The PDK used here is IHP SG13G2 with a modified .lib file: the timing, capacitance and power values were changed, while the .lef, .gds and wire RC files are unchanged. All results below are for the modified .lib, and differ from what the original PDK gives.

==> config.mk <==
export PLATFORM = ihp-sg13g2
export DESIGN_NAME = quiz_round_ctrl_flat
export DESIGN_NICKNAME = d
export VERILOG_FILES = /design/src/rtl/quiz_round_ctrl_pkg.sv /design/src/rtl/quiz_round_ctrl_if.sv /design/src/rtl/quiz_round_ctrl_press.sv /design/src/rtl/quiz_round_ctrl.sv /design/src/flat_wrapper.sv
export SDC_FILE = /design/constraint.sdc
export NUM_CORES = 1
export LEC_CHECK = 0
export ABC_AREA = 1
export BUFFER_PORTS_ARGS = -buffer_cell sg13g2_buf_2
export CAP_MARGIN = 20
export CELL_PAD_IN_SITES_DETAIL_PLACEMENT = 0
export CELL_PAD_IN_SITES_GLOBAL_PLACEMENT = 2
export CORE_ASPECT_RATIO = 1.75
export CORE_MARGIN = 18
export CORE_UTILIZATION = 38
export DETAILED_ROUTE_END_ITERATION = 7
export LIB_FILES = /design/modified/sg13g2_stdcell_typ_1p20V_25C.lib
export PLACE_DENSITY_LB_ADDON = 0.1
export SETUP_SLACK_MARGIN = 0.4
export SLEW_MARGIN = 20
export SYNTH_ARGS = -nofsm -noshare
export SYNTH_HDL_FRONTEND = slang
export SYNTH_SLANG_ARGS = --single-unit
==> constraint.sdc <==
create_clock -name clk -period 2.2 [get_ports clk]
set_input_delay 0.11 -clock clk [delete_from_list [all_inputs] [get_ports clk]]
set_output_delay 0.11 -clock clk [all_outputs]
set_load 0.1 [all_outputs]
==> src/rtl/quiz_round_ctrl_pkg.sv <==
// Shared types and constants for the quiz round controller: FSM state codes,
// the generator's operator codes and the score ceiling.
package quiz_pkg;

    typedef enum logic [2:0] {
        ST_IDLE   = 3'd0,
        ST_REQ    = 3'd1,
        ST_ARM    = 3'd2,
        ST_WAIT   = 3'd3,
        ST_REWARD = 3'd4,
        ST_DONE   = 3'd5
    } state_t;

    localparam logic [1:0] OP_ADD = 2'd0;
    localparam logic [1:0] OP_SUB = 2'd1;
    localparam logic [1:0] OP_MUL = 2'd2;
    localparam logic [1:0] OP_DIV = 2'd3;

    localparam logic [3:0] SCORE_MAX = 4'd9;

    // Score increment that sticks at SCORE_MAX.
    function automatic logic [3:0] score_inc(input logic [3:0] s);
        return (s >= SCORE_MAX) ? SCORE_MAX : s + 4'd1;
    endfunction

endpackage

==> src/rtl/quiz_round_ctrl_if.sv <==
// Bundle of the quiz controller's game-side signals. The master side is the
// controller itself; the slave side is the surrounding board/generator.
interface quiz_round_ctrl_if;

    logic       start;
    logic       prob_req;
    logic       prob_ack;
    logic [1:0] prob_op;
    logic [3:0] answer;
    logic       show;
    logic [3:0] score;
    logic [3:0] round;
    logic       celebrate;
    logic       timeout;
    logic       game_over;
    logic [2:0] state;

    modport master (
        input  start, prob_ack, prob_op, answer,
        output prob_req, show, score, round, celebrate, timeout, game_over, state
    );

    modport slave (
        output start, prob_ack, prob_op, answer,
        input  prob_req, show, score, round, celebrate, timeout, game_over, state
    );

endinterface

==> src/rtl/quiz_round_ctrl_press.sv <==
// Switch edge detector: registers the operator switches and reports which
// switches went from off to on this cycle, whether exactly one did, and
// whether every switch is currently off.
module quiz_press_detect (
    input  logic       clk,
    input  logic       reset,
    input  logic [3:0] answer_i,
    output logic [3:0] press_o,
    output logic       onehot_o,
    output logic       released_o
);

    logic [3:0] answer_q;

    // Previous switch sample, used to find new presses.
    always_ff @(posedge clk) begin
        if (reset) answer_q <= 4'd0;
        else       answer_q <= answer_i;
    end

    assign press_o    = answer_i & ~answer_q;
    assign onehot_o   = $onehot(press_o);
    assign released_o = (answer_i == 4'd0);

endmodule

==> src/rtl/quiz_round_ctrl.sv <==
// Round sequencer for the operator quiz: requests problems, gates the
// displays, judges switch presses and keeps score/round counts.
// Optional feature: define QUIZ_TIMEOUT_EN to add an answer-window timer
// that ends a round as wrong after TIMEOUT_CYCLES cycles in WAIT.
module quiz_round_ctrl
    import quiz_pkg::*;
#(
    parameter int ROUNDS           = 9,
    parameter int TIMEOUT_CYCLES   = 50_000_000,
    parameter int CELEBRATE_CYCLES = 25_000_000
) (
    input  logic              clk,
    input  logic              reset,
    quiz_round_ctrl_if.master bus
);

    if (ROUNDS < 1 || ROUNDS > 15 || TIMEOUT_CYCLES < 2 || CELEBRATE_CYCLES < 1) begin : g_param_check
        $error("quiz_round_ctrl: parameter out of range");
    end

    localparam int               CEL_W    = $clog2(CELEBRATE_CYCLES + 1);
    localparam logic [CEL_W-1:0] CEL_LAST = CEL_W'(CELEBRATE_CYCLES - 1);
    localparam logic [3:0]       ROUNDS_4 = 4'(ROUNDS);

    state_t           state_q, state_d;
    logic [3:0]       score_q, score_d;
    logic [3:0]       round_q, round_d;
    logic [1:0]       op_q, op_d;
    logic [CEL_W-1:0] cel_q, cel_d;
    logic             start_q;
    logic             start_edge;
    logic             timeout_d;

    logic             prob_req_q, show_q, celebrate_q, timeout_q, game_over_q;

    logic [3:0]       press;
    logic             press_one;
    logic             released;
    logic [3:0]       round_inc;
    state_t           after_judge;

`ifdef QUIZ_TIMEOUT_EN
    localparam int               TMR_W    = $clog2(TIMEOUT_CYCLES);
    localparam logic [TMR_W-1:0] TMR_LAST = TMR_W'(TIMEOUT_CYCLES - 1);
    logic [TMR_W-1:0] tmr_q, tmr_d;
`endif

    quiz_press_detect u_press (
        .clk        (clk),
        .reset      (reset),
        .answer_i   (bus.answer),
        .press_o    (press),
        .onehot_o   (press_one),
        .released_o (released)
    );

    // Previous start level, for rising-edge detection of the button.
    always_ff @(posedge clk) begin
        if (reset) start_q <= 1'b0;
        else       start_q <= bus.start;
    end

    assign start_edge  = bus.start & ~start_q;
    // Round count after the round being judged now, and where that leads.
    assign round_inc   = round_q + 4'd1;
    assign after_judge = (round_inc == ROUNDS_4) ? ST_DONE : ST_REQ;

    // Next-state, counter and judging logic.
    always_comb begin
        state_d   = state_q;
        score_d   = score_q;
        round_d   = round_q;
        op_d      = op_q;
        cel_d     = cel_q;
        timeout_d = 1'b0;
`ifdef QUIZ_TIMEOUT_EN
        tmr_d     = tmr_q;
`endif
        case (state_q)
            ST_IDLE, ST_DONE: begin
                if (start_edge) begin
                    score_d = 4'd0;
                    round_d = 4'd0;
                    state_d = ST_REQ;
                end
            end
            ST_REQ: begin
                if (bus.prob_ack) begin
                    op_d    = bus.prob_op;
                    state_d = ST_ARM;
                end
            end
            ST_ARM: begin
                // A switch still up from the previous round must come down first.
                if (released) begin
                    state_d = ST_WAIT;
`ifdef QUIZ_TIMEOUT_EN
                    tmr_d   = '0;
`endif
                end
            end
            ST_WAIT: begin
`ifdef QUIZ_TIMEOUT_EN
                tmr_d = tmr_q + TMR_W'(1);
`endif
                if (press != 4'd0) begin
                    round_d = round_inc;
                    if (press_one && press[op_q]) begin
                        score_d = score_inc(score_q);
                        cel_d   = '0;
                        state_d = ST_REWARD;
                    end else begin
                        state_d = after_judge;
                    end
                end
`ifdef QUIZ_TIMEOUT_EN
                else if (tmr_q == TMR_LAST) begin
                    timeout_d = 1'b1;
                    round_d   = round_inc;
                    state_d   = after_judge;
                end
`endif
            end
            ST_REWARD: begin
                cel_d = cel_q + CEL_W'(1);
                if (cel_q == CEL_LAST) begin
                    state_d = (round_q == ROUNDS_4) ? ST_DONE : ST_REQ;
                end
            end
            default: state_d = ST_IDLE;
        endcase
    end

    // State, counters and registered outputs decoded from the next state.
    always_ff @(posedge clk) begin
        if (reset) begin
            state_q     <= ST_IDLE;
            score_q     <= 4'd0;
            round_q     <= 4'd0;
            op_q        <= 2'd0;
            cel_q       <= '0;
            prob_req_q  <= 1'b0;
            show_q      <= 1'b0;
            celebrate_q <= 1'b0;
            timeout_q   <= 1'b0;
            game_over_q <= 1'b0;
`ifdef QUIZ_TIMEOUT_EN
            tmr_q       <= '0;
`endif
        end else begin
            state_q     <= state_d;
            score_q     <= score_d;
            round_q     <= round_d;
            op_q        <= op_d;
            cel_q       <= cel_d;
            prob_req_q  <= (state_d == ST_REQ);
            show_q      <= (state_d == ST_ARM) || (state_d == ST_WAIT);
            celebrate_q <= (state_d == ST_REWARD);
            timeout_q   <= timeout_d;
            game_over_q <= (state_d == ST_DONE);
`ifdef QUIZ_TIMEOUT_EN
            tmr_q       <= tmr_d;
`endif
        end
    end

    assign bus.prob_req  = prob_req_q;
    assign bus.show      = show_q;
    assign bus.score     = score_q;
    assign bus.round     = round_q;
    assign bus.celebrate = celebrate_q;
    assign bus.timeout   = timeout_q;
    assign bus.game_over = game_over_q;
    assign bus.state     = state_q;

endmodule

==> src/flat_wrapper.sv <==
// flat-port wrapper written by rule: the top's interface ports become plain ports
module quiz_round_ctrl_flat import quiz_pkg::*;
#(
    parameter int ROUNDS           = 9,
    parameter int TIMEOUT_CYCLES   = 50_000_000,
    parameter int CELEBRATE_CYCLES = 25_000_000
)
  (clk, reset, bus_start, bus_prob_ack, bus_prob_op, bus_answer, bus_prob_req, bus_show, bus_score, bus_round, bus_celebrate, bus_timeout, bus_game_over, bus_state);
  quiz_round_ctrl_if bus_i ();
  input  logic clk;
  input  logic reset;
  input wire logic [$bits(bus_i.start)-1:0] bus_start;
  input wire logic [$bits(bus_i.prob_ack)-1:0] bus_prob_ack;
  input wire logic [$bits(bus_i.prob_op)-1:0] bus_prob_op;
  input wire logic [$bits(bus_i.answer)-1:0] bus_answer;
  output wire logic [$bits(bus_i.prob_req)-1:0] bus_prob_req;
  output wire logic [$bits(bus_i.show)-1:0] bus_show;
  output wire logic [$bits(bus_i.score)-1:0] bus_score;
  output wire logic [$bits(bus_i.round)-1:0] bus_round;
  output wire logic [$bits(bus_i.celebrate)-1:0] bus_celebrate;
  output wire logic [$bits(bus_i.timeout)-1:0] bus_timeout;
  output wire logic [$bits(bus_i.game_over)-1:0] bus_game_over;
  output wire logic [$bits(bus_i.state)-1:0] bus_state;
  assign bus_i.start = bus_start;
  assign bus_i.prob_ack = bus_prob_ack;
  assign bus_i.prob_op = bus_prob_op;
  assign bus_i.answer = bus_answer;
  assign bus_prob_req = bus_i.prob_req;
  assign bus_show = bus_i.show;
  assign bus_score = bus_i.score;
  assign bus_round = bus_i.round;
  assign bus_celebrate = bus_i.celebrate;
  assign bus_timeout = bus_i.timeout;
  assign bus_game_over = bus_i.game_over;
  assign bus_state = bus_i.state;
  quiz_round_ctrl #(.ROUNDS(ROUNDS), .TIMEOUT_CYCLES(TIMEOUT_CYCLES), .CELEBRATE_CYCLES(CELEBRATE_CYCLES)) u_core (.clk(clk), .reset(reset), .bus(bus_i));
endmodule
==> ihp-sg13g2_excerpts/config.mk <==
# From ihp-sg13g2/config.mk (excerpt)
# The design's config.mk overrides what is set with ?=.
export DONT_USE_CELLS += \
sg13g2_lgcp_1 \
sg13g2_sighold \
sg13g2_slgcp_1 \
sg13g2_dfrbp_2
export CORE_MARGIN ?= 17.5
export PLACE_DENSITY ?= 0.65
export MIN_ROUTING_LAYER    ?= Metal2
export MAX_ROUTING_LAYER    ?= Metal5
==> ihp-sg13g2_excerpts/tech.lef <==
# From ihp-sg13g2/lef/sg13g2_tech.lef (excerpt)
LAYER Metal2
  TYPE ROUTING ;
  DIRECTION VERTICAL ;
  PITCH 0.48 ;
  WIDTH 0.20 ;
END Metal2
LAYER Metal3
  TYPE ROUTING ;
  DIRECTION HORIZONTAL ;
  PITCH 0.42 ;
  WIDTH 0.20 ;
END Metal3
LAYER Metal4
  TYPE ROUTING ;
  DIRECTION VERTICAL ;
  PITCH 0.48 ;
  WIDTH 0.20 ;
END Metal4
LAYER Metal5
  TYPE ROUTING ;
  DIRECTION HORIZONTAL ;
  PITCH 0.42 ;
  WIDTH 0.20 ;
END Metal5
# From ihp-sg13g2/lef/sg13g2_stdcell.lef (excerpt)
SITE CoreSite
  CLASS CORE ;
  SIZE 0.48 BY 3.78 ;
END CoreSite
==> ihp-sg13g2_excerpts/setRC.tcl <==
# From ihp-sg13g2/setRC.tcl (excerpt)
# Resistance in kohm and capacitance in pF, per um of wire. Final timing uses extracted values instead.
set_layer_rc -layer Metal2 -resistance 2.53519E-03 -capacitance 1.69121E-04
set_layer_rc -layer Metal3 -resistance 1.54329E-03 -capacitance 1.82832E-04
set_layer_rc -layer Metal4 -resistance 6.31424E-04 -capacitance 1.66454E-04
set_layer_rc -layer Metal5 -resistance 6.84051E-04 -capacitance 8.57431E-05
set_wire_rc -signal -resistance 2.07259E-03 -capacitance 1.73072E-04
set_wire_rc -clock -resistance 2.48603E-03 -capacitance 1.44812E-04
==> ihp-sg13g2_excerpts/modified/cells.lib <==
/* modified .lib: these are not the original PDK's values */
/* An excerpt, not the whole library; the values are the modified ones that the flow read. Cells:
   for some kinds of gate, the type with the most total area after synthesis of run 1. Some cells of
   the worst setup path after synthesis of run 1 are included. Delay tables are given for some arcs
   of that path, cut to the rows and columns near its slews and loads. Further tables are examples,
   with their first few index points only. Other cells, attributes and tables are omitted. */
/* /design/modified/sg13g2_stdcell_typ_1p20V_25C.lib (modified) */
library (sg13g2_stdcell_typ_1p20V_25C) {
  delay_model : table_lookup;
  capacitive_load_unit (1,pf);
  leakage_power_unit : "1pW";
  time_unit : "1ns";
  voltage_unit : "1V";
  nom_voltage : 1.2;
  power_lut_template (POWER_7x7ds1) {
    variable_1 : input_transition_time;
    variable_2 : total_output_net_capacitance;
  }
  lu_table_template (TIMING_DELAY_7x7ds1) {
    variable_1 : input_net_transition;
    variable_2 : total_output_net_capacitance;
  }
  power_lut_template (passive_POWER_7x1ds1) {
    variable_1 : input_transition_time;
  }
  cell (sg13g2_a21oi_1) {
    area : 9.072;
    cell_leakage_power : 131.649;
    pin (Y) {
      direction : "output";
      function : "!((A1*A2)+B1)";
      timing () {
        related_pin : "A1";
        timing_sense : negative_unate;
        timing_type : combinational;
        cell_rise (TIMING_DELAY_7x7ds1) {
          index_1 ("0.0186, 0.0966, 0.174");
          index_2 ("0.001, 0.0234, 0.039");
          values ( \
            "0.0572304, 0.218018, 0.327858", \
            "0.0886303, 0.257618, 0.367975", \
            "0.105819, 0.290911, 0.402673" \
          );
        }
      }
    }
    pin (A1) {
      direction : "input";
      capacitance : 0.00295364;
    }
    pin (A2) {
      direction : "input";
      capacitance : 0.0029885;
    }
    pin (B1) {
      direction : "input";
      capacitance : 0.00282072;
    }
  }
  cell (sg13g2_and3_1) {
    area : 12.7008;
    cell_leakage_power : 93.8637;
    pin (X) {
      direction : "output";
      function : "(A*B*C)";
      timing () {
        related_pin : "A";
        timing_sense : positive_unate;
        timing_type : combinational;
        cell_rise (TIMING_DELAY_7x7ds1) {
          index_1 ("0.0186, 0.0966, 0.174");
          index_2 ("0.001, 0.0234");
          values ( \
            "0.103385, 0.190334", \
            "0.139955, 0.227491", \
            "0.166576, 0.255877" \
          );
        }
      }
    }
    pin (A) {
      direction : "input";
      capacitance : 0.00344858;
    }
    pin (B) {
      direction : "input";
      capacitance : 0.0034196;
    }
    pin (C) {
      direction : "input";
      capacitance : 0.00343057;
    }
  }
  cell (sg13g2_buf_1) {
    area : 7.2576;
    cell_leakage_power : 107.007;
    pin (X) {
      direction : "output";
      function : "A";
    }
    pin (A) {
      direction : "input";
      capacitance : 0.00291977;
    }
  }
  cell (sg13g2_buf_2) {
    area : 9.072;
    pin (X) {
      direction : "output";
      function : "A";
      timing () {
        related_pin : "A";
        timing_sense : positive_unate;
        timing_type : combinational;
        cell_fall (TIMING_DELAY_7x7ds1) {
          index_1 ("0.0966, 0.174, 0.3294");
          index_2 ("0.001, 0.0468");
          values ( \
            "0.116794, 0.192179", \
            "0.145418, 0.223088", \
            "0.185801, 0.26918" \
          );
        }
      }
    }
    pin (A) {
      direction : "input";
      capacitance : 0.00337885;
    }
  }
  cell (sg13g2_dfrbpq_1) {
    area : 48.9888;
    cell_leakage_power : 428.833;
    pin (Q) {
      direction : "output";
      function : "IQ";
      timing () {
        related_pin : "CLK";
        timing_sense : non_unate;
        timing_type : rising_edge;
        cell_rise (TIMING_DELAY_7x7ds1) {
          index_1 ("0.0186, 0.0966");
          index_2 ("0.108, 0.18");
          values ( \
            "0.442595, 0.635797", \
            "0.479439, 0.672764" \
          );
        }
      }
    }
    pin (CLK) {
      direction : "input";
      capacitance : 0.00274198;
      internal_power () {
        rise_power (passive_POWER_7x1ds1) {
          index_1 ("0.0186, 0.0966, 0.174");
          values ( \
            "0.015576, 0.0150313, 0.0150685" \
          );
        }
      }
    }
    pin (D) {
      direction : "input";
      capacitance : 0.00140542;
    }
    pin (RESET_B) {
      direction : "input";
      capacitance : 0.00503579;
    }
    ff (IQ,IQN) {
      clear : "RESET_B'";
      clocked_on : "CLK";
      next_state : "D";
    }
  }
  cell (sg13g2_inv_1) {
    area : 5.4432;
    cell_leakage_power : 59.223;
    pin (Y) {
      direction : "output";
      function : "!(A)";
      timing () {
        related_pin : "A";
        timing_sense : negative_unate;
        timing_type : combinational;
        cell_fall (TIMING_DELAY_7x7ds1) {
          index_1 ("0.0186, 0.0966, 0.174, 0.3294, 0.6408");
          index_2 ("0.001, 0.0234, 0.039");
          values ( \
            "0.0316152, 0.114716, 0.169507", \
            "0.0630979, 0.187382, 0.247216", \
            "0.0801468, 0.241513, 0.311913", \
            "0.101709, 0.322516, 0.413333", \
            "0.13128, 0.442166, 0.56522" \
          );
        }
      }
    }
    pin (A) {
      direction : "input";
      capacitance : 0.00352696;
    }
  }
  cell (sg13g2_mux2_1) {
    area : 18.144;
    cell_leakage_power : 261.119;
    pin (X) {
      direction : "output";
      function : "(!S*A0)+(S*A1)";
      timing () {
        related_pin : "A0";
        timing_sense : positive_unate;
        timing_type : combinational;
        cell_rise (TIMING_DELAY_7x7ds1) {
          index_1 ("0.0186, 0.0966");
          index_2 ("0.001, 0.0234, 0.039");
          values ( \
            "0.0839835, 0.159055, 0.206242", \
            "0.121735, 0.19716, 0.24445" \
          );
        }
      }
    }
    pin (A0) {
      direction : "input";
      capacitance : 0.00347569;
    }
    pin (A1) {
      direction : "input";
      capacitance : 0.00360576;
    }
    pin (S) {
      direction : "input";
      capacitance : 0.00631289;
    }
  }
  cell (sg13g2_nand2_1) {
    area : 7.2576;
    cell_leakage_power : 80.4331;
    pin (Y) {
      direction : "output";
      function : "!(A*B)";
      timing () {
        related_pin : "A";
        timing_sense : negative_unate;
        timing_type : combinational;
        cell_rise (TIMING_DELAY_7x7ds1) {
          index_1 ("0.0186, 0.0966, 0.174");
          index_2 ("0.001, 0.0234, 0.039");
          values ( \
            "0.0243083, 0.0929405, 0.139203", \
            "0.046765, 0.138579, 0.186491", \
            "0.0579719, 0.17474, 0.228374" \
          );
        }
      }
      internal_power () {
        related_pin : "B";
        rise_power (POWER_7x7ds1) {
          index_1 ("0.0186, 0.0966, 0.174");
          index_2 ("0.001, 0.0234");
          values ( \
            "0.00324167, 0.00348686", \
            "0.00298816, 0.00326064", \
            "0.00318149, 0.00315815" \
          );
        }
      }
    }
    pin (A) {
      direction : "input";
      capacitance : 0.00282821;
    }
    pin (B) {
      direction : "input";
      capacitance : 0.00291856;
    }
  }
  cell (sg13g2_nor2_1) {
    area : 7.2576;
    cell_leakage_power : 77.9481;
    pin (Y) {
      direction : "output";
      function : "!(A+B)";
      timing () {
        related_pin : "B";
        timing_sense : negative_unate;
        timing_type : combinational;
        cell_fall (TIMING_DELAY_7x7ds1) {
          index_1 ("0.0186, 0.0966, 0.174");
          index_2 ("0.001, 0.0234");
          values ( \
            "0.0236938, 0.0796398", \
            "0.0466522, 0.129363", \
            "0.0589071, 0.16649" \
          );
        }
      }
      internal_power () {
        related_pin : "B";
        rise_power (POWER_7x7ds1) {
          index_1 ("0.0186, 0.0966");
          index_2 ("0.001, 0.0234");
          values ( \
            "0.00214703, 0.00254861", \
            "0.00206685, 0.00230515" \
          );
        }
      }
    }
    pin (A) {
      direction : "input";
      capacitance : 0.00361841;
    }
    pin (B) {
      direction : "input";
      capacitance : 0.00347368;
    }
  }
  cell (sg13g2_nor2_2) {
    area : 10.8864;
    pin (Y) {
      direction : "output";
      function : "!(A+B)";
      timing () {
        related_pin : "B";
        timing_sense : negative_unate;
        timing_type : combinational;
        cell_rise (TIMING_DELAY_7x7ds1) {
          index_1 ("0.0186, 0.0966, 0.174");
          index_2 ("0.001, 0.0234, 0.039");
          values ( \
            "0.0335458, 0.107263, 0.156573", \
            "0.0557117, 0.143901, 0.194319", \
            "0.0671177, 0.174542, 0.229419" \
          );
        }
      }
    }
    pin (A) {
      direction : "input";
      capacitance : 0.00690595;
    }
    pin (B) {
      direction : "input";
      capacitance : 0.00666914;
    }
  }
  cell (sg13g2_o21ai_1) {
    area : 9.072;
    cell_leakage_power : 100.046;
    pin (Y) {
      direction : "output";
      function : "!((A1+A2)*B1)";
      timing () {
        related_pin : "A1";
        timing_sense : negative_unate;
        timing_type : combinational;
        cell_rise (TIMING_DELAY_7x7ds1) {
          index_1 ("0.0186, 0.0966");
          index_2 ("0.001, 0.0234, 0.039");
          values ( \
            "0.10561, 0.353331, 0.522955", \
            "0.15065, 0.404531, 0.574602" \
          );
        }
      }
    }
    pin (A1) {
      direction : "input";
      capacitance : 0.00428187;
    }
    pin (A2) {
      direction : "input";
      capacitance : 0.00424256;
    }
    pin (B1) {
      direction : "input";
      capacitance : 0.00407623;
    }
  }
  cell (sg13g2_or2_1) {
    area : 9.072;
    cell_leakage_power : 120.64;
    pin (X) {
      direction : "output";
      function : "(A+B)";
      timing () {
        related_pin : "A";
        timing_sense : positive_unate;
        timing_type : combinational;
        cell_rise (TIMING_DELAY_7x7ds1) {
          index_1 ("0.0186, 0.0966");
          index_2 ("0.001, 0.0234, 0.039");
          values ( \
            "0.05073, 0.110107, 0.149197", \
            "0.0841774, 0.144025, 0.183163" \
          );
        }
      }
    }
    pin (A) {
      direction : "input";
      capacitance : 0.00308594;
    }
    pin (B) {
      direction : "input";
      capacitance : 0.0028714;
    }
  }
  cell (sg13g2_tiehi) {
    area : 7.2576;
    cell_leakage_power : 50.5175;
    pin (L_HI) {
      direction : "output";
      function : "1";
    }
  }
}
(results with the modified .lib)
# ---- Word level (Yosys, flattened, before mapping)
# Cells that the tools add are included.
dict set report totals {
  reg_bits 47
}
dict set report classes {
  magnitude_cmp 2
  addsub 6
  n_reduce_logical 12
  bitwise 4
  eq_ne 17
  muxes 21
}
# op count
set op_table {}
lappend op_table {{$mux 25} 2}
lappend op_table {{$pmux 25 s2} 1}
lappend op_table {{$add 25x1->25 const B} 1}
lappend op_table {{$eq 25x25->1 const B} 1}
lappend op_table {{$mux 3} 8}
lappend op_table {{$mux 4} 5}
lappend op_table {{$pmux 4 s2} 2}
lappend op_table {{$pmux 3 s5} 1}
lappend op_table {{$eq 3x2->1 const B} 4}
lappend op_table {{$eq 3x3->1 const B} 4}
lappend op_table {{$eq 3x1->1 const B} 3}
lappend op_table {{$add 4x1->4 const B} 2}
lappend op_table {{$eq 4x4->1 const B} 2}
lappend op_table {{$ne 2x1->1 const B} 3}
lappend op_table {{$reduce_and 3->1} 2}
lappend op_table {{$add 1x1->2} 2}
lappend op_table {{$and 4x4->4} 1}
lappend op_table {{$ge 4x4->1 const B} 1}
lappend op_table {{$logic_not 4->1} 1}
lappend op_table {{$not 4->4} 1}
lappend op_table {{$reduce_and 4->1} 1}
lappend op_table {{$reduce_bool 2->1} 2}
lappend op_table {{$reduce_bool 4->1} 1}
lappend op_table {{$add 2x2->3} 1}
lappend op_table {{10 further kinds} 10}

# ---- Depth between registers and ports, before layout
# Gate-level depths: netlist of run 1.
dict set report logic_depth {
  ltp_word 11
  depth_mapped 12
  mapped_depth_nobuf 12
}

# ---- Cells and area by module
# From an unflattened synthesis of run 1, not the netlist that was laid out.
dict set report hier_totals {
  cells_unflattened 332
  area_unflattened_um2 4648.3
}
# mod cells_per_inst area_per_inst_um2 n_inst seq_area_each_um2
set modules_own_cells {}
lappend modules_own_cells {quiz_round_ctrl 301 4209.2 1 2057.5}
lappend modules_own_cells {quiz_press_detect 31 439.1 1 196.0}

# ---- Least setup slack after synthesis of run 1
# OpenSTA, ideal clock, no wires.
dict set report synth_timing {
  path_kind {register to register}
  startpoint {reg, netlist name u_core.bus.show}
  endpoint {reg u_core.cel_q[3]}
  slack_ns 0.276
  t_arrival_ns 1.795
  path_buffers 1
  stages_incl_launch_ff 12
  cell_sequence {dfrbpq_1 -> inv_1 -> nor2_1 -> inv_1 -> nor2_2 -> inv_1 -> nor3_1 -> nor2_1 -> buf_2 -> nor2_1 -> nor2_1 -> nor3_1}
}
# item line
set synth_lines {}
lappend synth_lines {{to (signal assigned)} quiz_round_ctrl.sv:155} ;# cel_q <= cel_d;
lappend synth_lines {{to (decl)} quiz_round_ctrl.sv:29} ;# logic [CEL_W-1:0] cel_q, cel_d;

# ---- Worst setup path in the final report of run 1
dict set report layout_timing {
  startpoint {reg u_core.cel_q[0]}
  endpoint {reg u_core.cel_q[23]}
}
dict set report layout_between {
  elab_chain_cells 2
}
# item line
set layout_lines {}
lappend layout_lines {{$add 25x1->25} quiz_round_ctrl.sv:125} ;# cel_d = cel_q + CEL_W'(1);
lappend layout_lines {{$pmux 25 s2} quiz_round_ctrl.sv:79} ;# case (state_q)
# No other way between the ends.
# A chain may end at the register's enable or synchronous reset.

# ---- The excerpt's cells in the synthesized netlist of run 1
# lib_cell count total_area_um2
set synth_cell_usage {}
lappend synth_cell_usage {dfrbpq_1 46 2253.5}
lappend synth_cell_usage {nor2_1 49 355.6}
lappend synth_cell_usage {nand2_1 44 319.3}
lappend synth_cell_usage {a21oi_1 21 190.5}
lappend synth_cell_usage {inv_1 35 190.5}
lappend synth_cell_usage {o21ai_1 10 90.7}
lappend synth_cell_usage {and3_1 3 38.1}
lappend synth_cell_usage {buf_1 5 36.3}
lappend synth_cell_usage {nor2_2 3 32.7}
lappend synth_cell_usage {buf_2 2 18.1}
lappend synth_cell_usage {mux2_1 1 18.1}
lappend synth_cell_usage {or2_1 2 18.1}
lappend synth_cell_usage {tiehi 1 7.3}
lappend synth_cell_usage {{other types (16)} 86 861.7}
lappend synth_cell_usage {total 308 4430.6}

# ---- Worst setup path after synthesis of run 1, arc by arc
# OpenSTA, ideal clock, no wires.
dict set report synth_launch {
  path_kind {register to register}
  launch_clk_at_ns 0.0000
}
# lib_cell arc edge_in_out input_slew_ns output_load_pF cell_delay_ns
set synth_arcs {}
lappend synth_arcs {dfrbpq_1 {CLK -> Q} {rise -> rise} 0.0000 0.1170 0.4579}
lappend synth_arcs {inv_1 {A -> Y} {rise -> fall} 0.4640 0.0062 0.1752}
lappend synth_arcs {nor2_1 {B -> Y} {fall -> rise} 0.1430 0.0097 0.1369}
lappend synth_arcs {inv_1 {A -> Y} {rise -> fall} 0.1441 0.0065 0.1096}
lappend synth_arcs {nor2_2 {B -> Y} {fall -> rise} 0.0775 0.0158 0.1061}
lappend synth_arcs {inv_1 {A -> Y} {rise -> fall} 0.1111 0.0110 0.1250}
lappend synth_arcs {nor3_1 {A -> Y} {fall -> rise} 0.0898 0.0071 0.1673}
lappend synth_arcs {nor2_1 {B -> Y} {rise -> fall} 0.1425 0.0132 0.1072}
lappend synth_arcs {buf_2 {A -> X} {fall -> fall} 0.1102 0.0300 0.1698}
lappend synth_arcs {nor2_1 {B -> Y} {fall -> rise} 0.0714 0.0072 0.0968}
lappend synth_arcs {nor2_1 {B -> Y} {rise -> fall} 0.0976 0.0036 0.0565}
lappend synth_arcs {nor3_1 {B -> Y} {fall -> rise} 0.0368 0.0014 0.0872}
dict set report synth_capture {
  t_arrival_ns 1.7953
  required_ns 2.0715
  slack_ns 0.2762
}

(results with the modified .lib)
==> results_dict.tcl, run 1 <==
set metrics [dict create \
    status "complete, no violations" \
    slowest_delay_ns 0.19 \
    end_kind "flip-flop" \
    rsz0062_at_grt "yes" \
    synth_compound_area_share_pct 9.50 \
    leakage_uw 0.330 \
    initial_core_util_pct 39.1 \
    root_buffer "buf_8" \
    remaining_drc_errors 0 \
    slew_viol_final 0 \
    grt_pass1_wl_mm 13.1 \
    ir_drop_v 0.00524 \
    track_usage_pct 5.84 \
    layout_common_cells "nor2_1, tiehi, nand2_1, dfrbpq_1, inv_1" \
    totalWireLength_mm 8.33 \
    synth_xor_area_share_pct 0 \
    nNetsFinal 419 \
    vias 2195 \
    hold_class "input pin to flip-flop" \
    dpl_worst_slack_ns 0.128 \
    fin_cells 414 \
    crit_arrival_ns 1.80 \
    synth_mux_area_share_pct 0.410 \
    core_um2 11300 \
    wl_per_cell_um 20.1 \
    relSlewSlack_pct 86.5 \
    path_cells "nand3_1 -> inv_2 -> nand2b_2 -> nor3_2 -> nand4_1 -> buf_2 -> nor2_2 -> nand2b_2 -> nor2_2 -> nand2_1 -> nand2_1 -> a21oi_2" \
    grt_max_degree 9 \
    antennaDiodeCount 0 \
    p_int_uw 2150 \
    std_cell_rows 37 \
    multiInputGateArea_um2 1970 \
    crit_type "flip-flop to flip-flop" \
    die-height_um 179 \
    fmax_mhz 594 \
    ys_seq_area_share_pct 50.9 \
    regArea_um2 2260 \
    area_delta_synth_final_pct 23.8 \
    first_pass_iters 4 \
    finalHoldViolCount 0 \
    p_per_area_nw_per_um2 453 \
    dieArea_um2 21000 \
    yosys_warnings 1 \
    h-tree-depth 3 \
    finalCoreUtilization_pct 48.4 \
    fin_worst_skew_ns 0.00396 \
    syn_inst 308 \
    synth_comb_area_leader "simple AND/OR/NAND/NOR gates" \
    io_pins 26 \
    finalSetupTns_ns 0 \
    finalPower_uw 2490 \
    fillCellCount 727 \
    routed_via_density 5.30 \
    placedCellCount 384 \
    p_sw_uw 339 \
    grt_overflow 0 \
    worstPathMaxFanout 4 \
    min_period_ns 1.68 \
    syn_area_um2 4430 \
    fin_crit_sh_pct 76.5 \
    hpwl_mm 6.51 \
    postSynthAreaPerCell_um2 14.4 \
    cts_buffer_depth 2 \
    clk_latency_ns 0.24 \
    clkPwrFrac_pct 29.2 \
    gp_congestion 0.488 \
    io_buffers 24 \
    ant_nets 0 \
    numCtsBuffers 9 \
    setup_viol 0 \
    cts_tree "built" \
    drive_gt1_share_pct 16.2 \
    synthDistinctLibCells 29 \
    cts_sinks 46 \
    setup_ws_ns 0.517 \
    dr.first_iter.drc_count 129 \
    antenna_found_initial 0 \
    p_sw_share_pct 13.6 \
    fanout_violations 0 \
    clk_pin_slew_ns 0.04 \
    start_kind "flip-flop" \
    synth-simple-area-share_pct 33.0 \
    fp.dieW_um 118 \
    grt_pass1_vias 2144 \
    worst_pin_slew_ns 0.339 \
    taps 0 \
    ys_ff_latch 46 \
    seqPwrFrac_pct 65.4 \
    p_comb_share_pct 5.5 \
    cp_data_required_time_ns 2.32 \
    crit_slowest_cell "dfrbpq_2" \
    maxCapViolCount 0 \
]
## path summary, 6_finish.rpt
check | from | to | slack, ns | cells past startpoint
max | u_core.cel_q[0] | u_core.cel_q[23] | 0.52 | 12
min | bus_answer[1] | u_core.u_press.answer_q[1] | 0.06 | 2
max reg2reg | u_core.cel_q[0] | u_core.cel_q[23] | 0.52 | 12
min reg2reg | u_core.cel_q[1] | u_core.cel_q[1] | 0.32 | 2
## area by class of cell
type / instances / area share, %
timing repair buffer: 52 / 7.87
multi-input combinational: 216 / 35.9
clock buffer: 16 / 4.79
sequential: 46 / 41.2
tie: 47 / 6.22
inverter: 37 / 3.94
## power by group through the flow
| stage | Clock [uW] | Sequential (uW) | Combinational, uW |
|---|---|---|---|
| 6_report | 725 | 1630 | 136 |
| 5_1_grt | 781 | 1630 | 149 |
| 4_1_cts | 745 | 1630 | 133 |
| 3_5_place_dp | 0 | 1640 | 131 |
| 3_3_place_gp | 0 | 1640 | 132 |
| 2_1_floorplan | 0 | 1670 | 71.1 |
## synth_stat cells, drive strengths merged
cell type	count	share of area [%]
buf	7	1.2
o21ai	10	2.0
nand2	44	7.2
tiehi	1	0.16
a21o	3	0.86
nor4	2	0.49
mux2	1	0.41
nand4	4	0.98
a221oi	3	0.98
a22oi	4	0.98
or2	2	0.41
nand3b	2	0.57
tielo	1	0.16
nor2b	11	2.3
nand3	14	2.9
nand2b	9	2.1
nor2	52	8.8
a21oi	22	4.6
dfrbpq	46	51
and3	3	0.86
inv	37	4.6
nor3	30	6.5
## layer usage
| layer | part of all wire, % | wire, um | global-route usage (%) |
|---|---|---|---|
| Metal5 | 0 | 0 | 0 |
| Metal4 | 2.2 | 183 | 0 |
| Metal3 | 34 | 2810 | 7.10 |
| Metal2 | 64 | 5340 | 17.8 |
## logic make-up after synthesis
logic type	count (synthesis)
AOI/OAI and AO/OA	42
buffers and inverters	44
DFF	46
muxes	1
other	2
and+or+nand+nor	173
## stage by stage
| step | cell area, um^2 | hold slack [ns] |
|---|---|---|
| 2_1_floorplan | 4760 | 0.204 |
| 3_3_place_gp | 5030 | 0.303 |
| 3_5_place_dp | 5030 | 0.303 |
| 4_1_cts | 5310 | 0.0446 |
| 5_1_grt | 5490 | 0.0384 |
| 6_report | 5490 | 0.0557 |
## state kept, by name, indices dropped and copies added, names as in the netlist
signal,flops
u_core.bus.celebrate,1
u_core.bus.game_over,1
u_core.bus.prob_req,1
u_core.bus.round,4
u_core.bus.score,4
u_core.bus.show,1
u_core.bus.state,2
u_core.cel_q,25
u_core.op_q,2
u_core.start_q,1
u_core.u_press.answer_q,4
## timing repair
action	in CTS	in global routing
hold endpoints to repair	0	0
hold buffers	0	0
gates cloned	0	0
resized for setup	7	15
pin swaps	1	10
setup buffers	0	14
setup endpoints to repair	18	25
## critical path, delay by kind of cell, from the launching register on
kind / cells / cell delay, ns
simple gates: 9 / 1.03
compound gates: 1 / 0.07
flops: 1 / 0.19
buf+inv: 2 / 0.27
No activity file was read; power rests on OpenSTA's default activity.
==> run 2, diff against run 1 <==
clock period = 1.75 ns   (was 2.2 ns; I/O delays follow)
(results with the modified .lib)
==> run 2 against run 1 <==
Total power grew 27%. Largest power group unchanged. Final cell count grew 9.9%. Non-clock buffer count rose by 41.
==> results_dict.tcl, run 2 (synthesis results as in run 1) <==
set metrics [dict create \
    antenna_found_initial 0 \
    grt_overflow 0 \
    leakage_uw 0.309 \
    min_period_ns 1.61 \
    layout_common_cells "buf_1, tiehi, nor2_1" \
    cp_data_required_time_ns 1.87 \
    remaining_drc_errors 0 \
    slowest_delay_ns 0.19 \
    grt_max_degree 9 \
    fin_cells 455 \
    r2r_slack_ns 0.14 \
    layout_commonest_cell "buf_1" \
    area_delta_synth_final_pct 37.6 \
    routed_via_density 5.08 \
    clk_pin_slew_ns 0.04 \
    track_usage_pct 6.32 \
    rsz0062_at_grt "yes" \
    wl_metal2_mm 5.85 \
    nNetsFinal 460 \
    totalWireLength_mm 8.89 \
    gp_congestion 0.468 \
    first_pass_iters 4 \
    fin_crit_sh_pct 92.1 \
    start_kind "flip-flop" \
    std_cell_rows 37 \
    fmax_mhz 620 \
    wl_per_cell_um 19.5 \
    cts_tree "built" \
    cts_buffer_depth 2 \
    dr.first_iter.drc_count 117 \
    hold_class "input pin to flip-flop" \
    dieArea_um2 21000 \
    initial_core_util_pct 39.1 \
    crit_slowest_cell "dfrbpq_2" \
    holdBufCountCts 0 \
    end_kind "flip-flop" \
    worst_pin_slew_ns 0.263 \
    setup_viol 0 \
    reg2reg_depth 12 \
    dpl_worst_slack_ns -0.00561 \
    finalHoldViolCount 0 \
    dr_wl_metal4_um 170 \
    fin_worst_skew_ns 0.00412 \
    hold-path-cell-count 2 \
    ant_nets 0 \
    fp.dieW_um 118 \
    crit_type "flip-flop to flip-flop" \
    min_to "u_core.start_q" \
    maxCapViolCount 0 \
    io_buffers 24 \
    core_um2 11300 \
    path_cells "nand3_1 -> buf_2 -> inv_4 -> nand2b_2 -> nor3_2 -> nand4_1 -> buf_4 -> nor3_2 -> nand2_1 -> nand2b_1 -> nand2_1 -> a21oi_2" \
    status "complete, no violations" \
    ir_drop_v 0.00603 \
    path_buf_inv 3 \
    hold_path_startpoint "bus_start" \
    root_buffer "buf_8" \
    die-height_um 179 \
    critPathTopFamily "simple AND/OR/NAND/NOR gates" \
    relSlewSlack_pct 89.5 \
    worstPathMaxFanout 3 \
    top_register "u_core.cel_q" \
    grt_pass1_vias 2345 \
    timing.hold.ws_ns 0.0463 \
    vias 2311 \
    largest_reg_flops 25 \
    hpwl_mm 6.57 \
    routed-wl-metal3_mm 2.87 \
    clk_latency_ns 0.24 \
    numCtsBuffers 9 \
    drive_gt1_share_pct 29.0 \
    rr_startpoint "u_core.cel_q[0]" \
    finalPower_uw 3160 \
    setup_ws_ns 0.138 \
    grt_pass1_wl_mm 14.4 \
    antennaDiodeCount 0 \
    slew_viol_final 0 \
    io_pins 26 \
    p_per_area_nw_per_um2 518 \
    cts_sinks 46 \
    taps 0 \
    finalCoreUtilization_pct 53.8 \
    fanout_violations 0 \
    placedCellCount 386 \
    h-tree-depth 3 \
    worstReg2RegEnd "u_core.cel_q[23]" \
    crit_arrival_ns 1.73 \
]
-- run 2: cell count changes in the layout (fill, tap and decap cells not counted), moves of 9 or more --
cell / before / now
buf_1: 32 / 61
inv_1: 33 / 24
nand2_1: 41 / 30
nand2_2: 3 / 14
nor2_1: 46 / 37
nor2_2: 6 / 15
-- run 2: metrics by stage --
stage,TNS [ns],area (um^2)
2_1_floorplan,0,4930
3_3_place_gp,0,5190
3_5_place_dp,-0.00561,5190
4_1_cts,0,5870
5_1_grt,0,6100
6_report,0,6100
-- run 2: how the worst max path moves through the flow --
stage                     cells past startpoint  slack [ns]        startpoint               end
after floorplan                              10        0.19   u_core.cel_q[0]  u_core.cel_q[24]
after global placement                       10        0.06  u_core.cel_q[12]  u_core.cel_q[24]
after detailed placement                     10      -0.006  u_core.cel_q[12]  u_core.cel_q[24]
after CTS                                    12        0.20   u_core.cel_q[2]  u_core.cel_q[23]
after global routing                         12        0.01   u_core.cel_q[1]  u_core.cel_q[24]
final                                        12        0.14   u_core.cel_q[0]  u_core.cel_q[23]
-- run 2: per-layer routing --
metal | vias up | part of all wire [%] | global-route usage, %
Metal1 | 1294 | - | -
Metal2 | 991 | 66 | 19.7
Metal3 | 26 | 32 | 7.34
Metal4 | 0 | 1.9 | 0
Metal5 | - | 0 | 0
-- run 2: timing repair --
action	4_1_cts	5_1_grt
resized for setup	31	25
pin swaps	19	21
setup buffers	41	12
endpoints found under the setup margin	35	36
-- run 2: area by class of cell --
class	instances	area, um^2
Fill cell	689	5250
Sequential cell	46	2280
Multi-Input combinational cell	216	2140
Timing Repair Buffer	93	829
Tie cell	47	341
Clock buffer	16	263
Inverter	37	247
-- run 2: where the power goes --
group | internal [uW] | total (uW) | switching [uW]
Clock | 611 | 906 | 295
Combinational | 81.1 | 208 | 126
Sequential | 2040 | 2050 | 11.6
==> run 3, diff against run 2 <==
RECOVER_POWER = 25   (was default)
(results with the modified .lib)
==> run 3 against run 2 <==
Die area unchanged. Fmax about the same. Final cell count unchanged. Routed wire length is essentially flat. Setup slack got worse by 0.0013 ns. Via count fell by 0.17%. Hold slack about the same. Clock-buffer cell count unchanged. Critical path depth unchanged. Final area shrank 0.33%.
==> results_dict.tcl, run 3 (synthesis results as in run 1) <==
set metrics [dict create \
    status "complete, no violations" \
    std_cell_rows 37 \
    dpl_worst_slack_ns -0.00561 \
    ant_nets 0 \
    root_buffer "buf_8" \
    routed-wl-metal3_mm 2.89 \
    layout_commonest_cell "buf_1" \
    fin_cells 455 \
    ir_drop_v 0.00603 \
    holdBufCountCts 0 \
    dr.first_iter.drc_count 113 \
    numCtsBuffers 9 \
    io_pins 26 \
    grt_overflow 0 \
    cts_tree "built" \
    vias 2307 \
    grt_max_degree 9 \
    taps 0 \
    start_kind "flip-flop" \
    routed_via_density 5.07 \
    placedCellCount 386 \
    grt_pass1_vias 2345 \
    p_per_area_nw_per_um2 520 \
    setup_viol 0 \
    cp_data_required_time_ns 1.87 \
    dr_wl_metal4_um 169 \
    largest_reg_flops 25 \
    crit_arrival_ns 1.73 \
    grt_pass1_wl_mm 14.4 \
    first_pass_iters 4 \
    fp.dieW_um 118 \
    wl_metal2_mm 5.83 \
    finalHoldViolCount 0 \
    worstPathMaxFanout 3 \
    worst_pin_slew_ns 0.510 \
    maxCapViolCount 0 \
    place_area_um2 5190 \
    slew_viol_final 0 \
    track_usage_pct 6.32 \
    remaining_drc_errors 0 \
    relSlewSlack_pct 79.7 \
    hold_class "input pin to flip-flop" \
    clk_latency_ns 0.24 \
    hpwl_mm 6.57 \
    setup_ws_ns 0.137 \
    die-height_um 179 \
    antenna_found_initial 0 \
    layout_common_cells "buf_1, tiehi, nor2_1" \
    rsz0062_at_grt "yes" \
    fin_crit_sh_pct 92.2 \
    core_um2 11300 \
    io_buffers 24 \
    initial_core_util_pct 39.1 \
    fin_worst_skew_ns 0.00405 \
    cts_buffer_depth 2 \
    h-tree-depth 3 \
    wl_per_cell_um 19.5 \
    min_period_ns 1.61 \
    fanout_violations 0 \
    hold-path-cell-count 2 \
    design_area_um2 6080 \
    timing.hold.ws_ns 0.0460 \
    end_kind "flip-flop" \
    antennaDiodeCount 0 \
    top_register "u_core.cel_q" \
    drive_gt1_share_pct 26.6 \
    gp_congestion 0.468 \
    nNetsFinal 460 \
    dieArea_um2 21000 \
    area_delta_synth_final_pct 37.2 \
    leakage_uw 0.308 \
    finalSetupTns_ns 0 \
    crit_type "flip-flop to flip-flop" \
    cts_sinks 46 \
    fmax_mhz 620 \
    reg2reg_depth 12 \
    clk_pin_slew_ns 0.04 \
    totalWireLength_mm 8.89 \
]
run 3: cell count changes in the layout (fill, tap and decap cells not counted):
cell	before	now
buf_1	61	72
buf_2	32	21
run 3: cell type report:
class                      instances  area [um^2]
clock buffer                      16          263
fill                             693         5270
inverter                          37          247
multi-input combinational        216         2140
sequential                        46         2280
tie                               47          341
timing repair buffer              93          809
run 3: worst paths after layout:
check        slack (ns)        startpoint               end
min                0.05         bus_start    u_core.start_q
max reg2reg        0.14   u_core.cel_q[0]  u_core.cel_q[23]
min reg2reg        0.32  u_core.cel_q[21]  u_core.cel_q[21]
max                0.14   u_core.cel_q[0]  u_core.cel_q[23]
run 3: where the power goes:
part | internal, uW | switching, uW
Clock | 611 | 294
Sequential | 2040 | 11.5
Combinational | 79.2 | 126
run 3: routing by layer:
metal   part of all wire, %  vias up  global-route usage [%]
Metal1                    -     1292                       -
Metal5                    0        -                       0
Metal4                  1.9        0                       0
Metal3                   33       26                    7.34
Metal2                   66      989                    19.7
run 3: metrics by stage:
stage / utilization (%) / total power (uW)
3_5_place_dp: 45.7 / 2240
4_1_cts: 51.8 / 3170
2_1_floorplan: - / 2200
6_report: 53.6 / 3160
3_3_place_gp: 45.7 / 2240
5_1_grt: 53.6 / 3240
run 3: critical path: stages (launching register included):
cell and delay, ns:
dfrbpq_2 0.19, nand3_1 0.17, buf_2 0.18, inv_4 0.05, nand2b_2 0.07, nor3_2 0.11
nand4_1 0.15, buf_4 0.14, nor3_2 0.14, nand2_1 0.10, nand2b_1 0.06, nand2_1 0.06
a21oi_2 0.07
run 3: repair_timing:
action	in CTS	in global routing
endpoints found under the setup margin	35	36
gates resized for setup	31	25
cloned	0	0
pin swaps	19	21
setup buffers	41	12
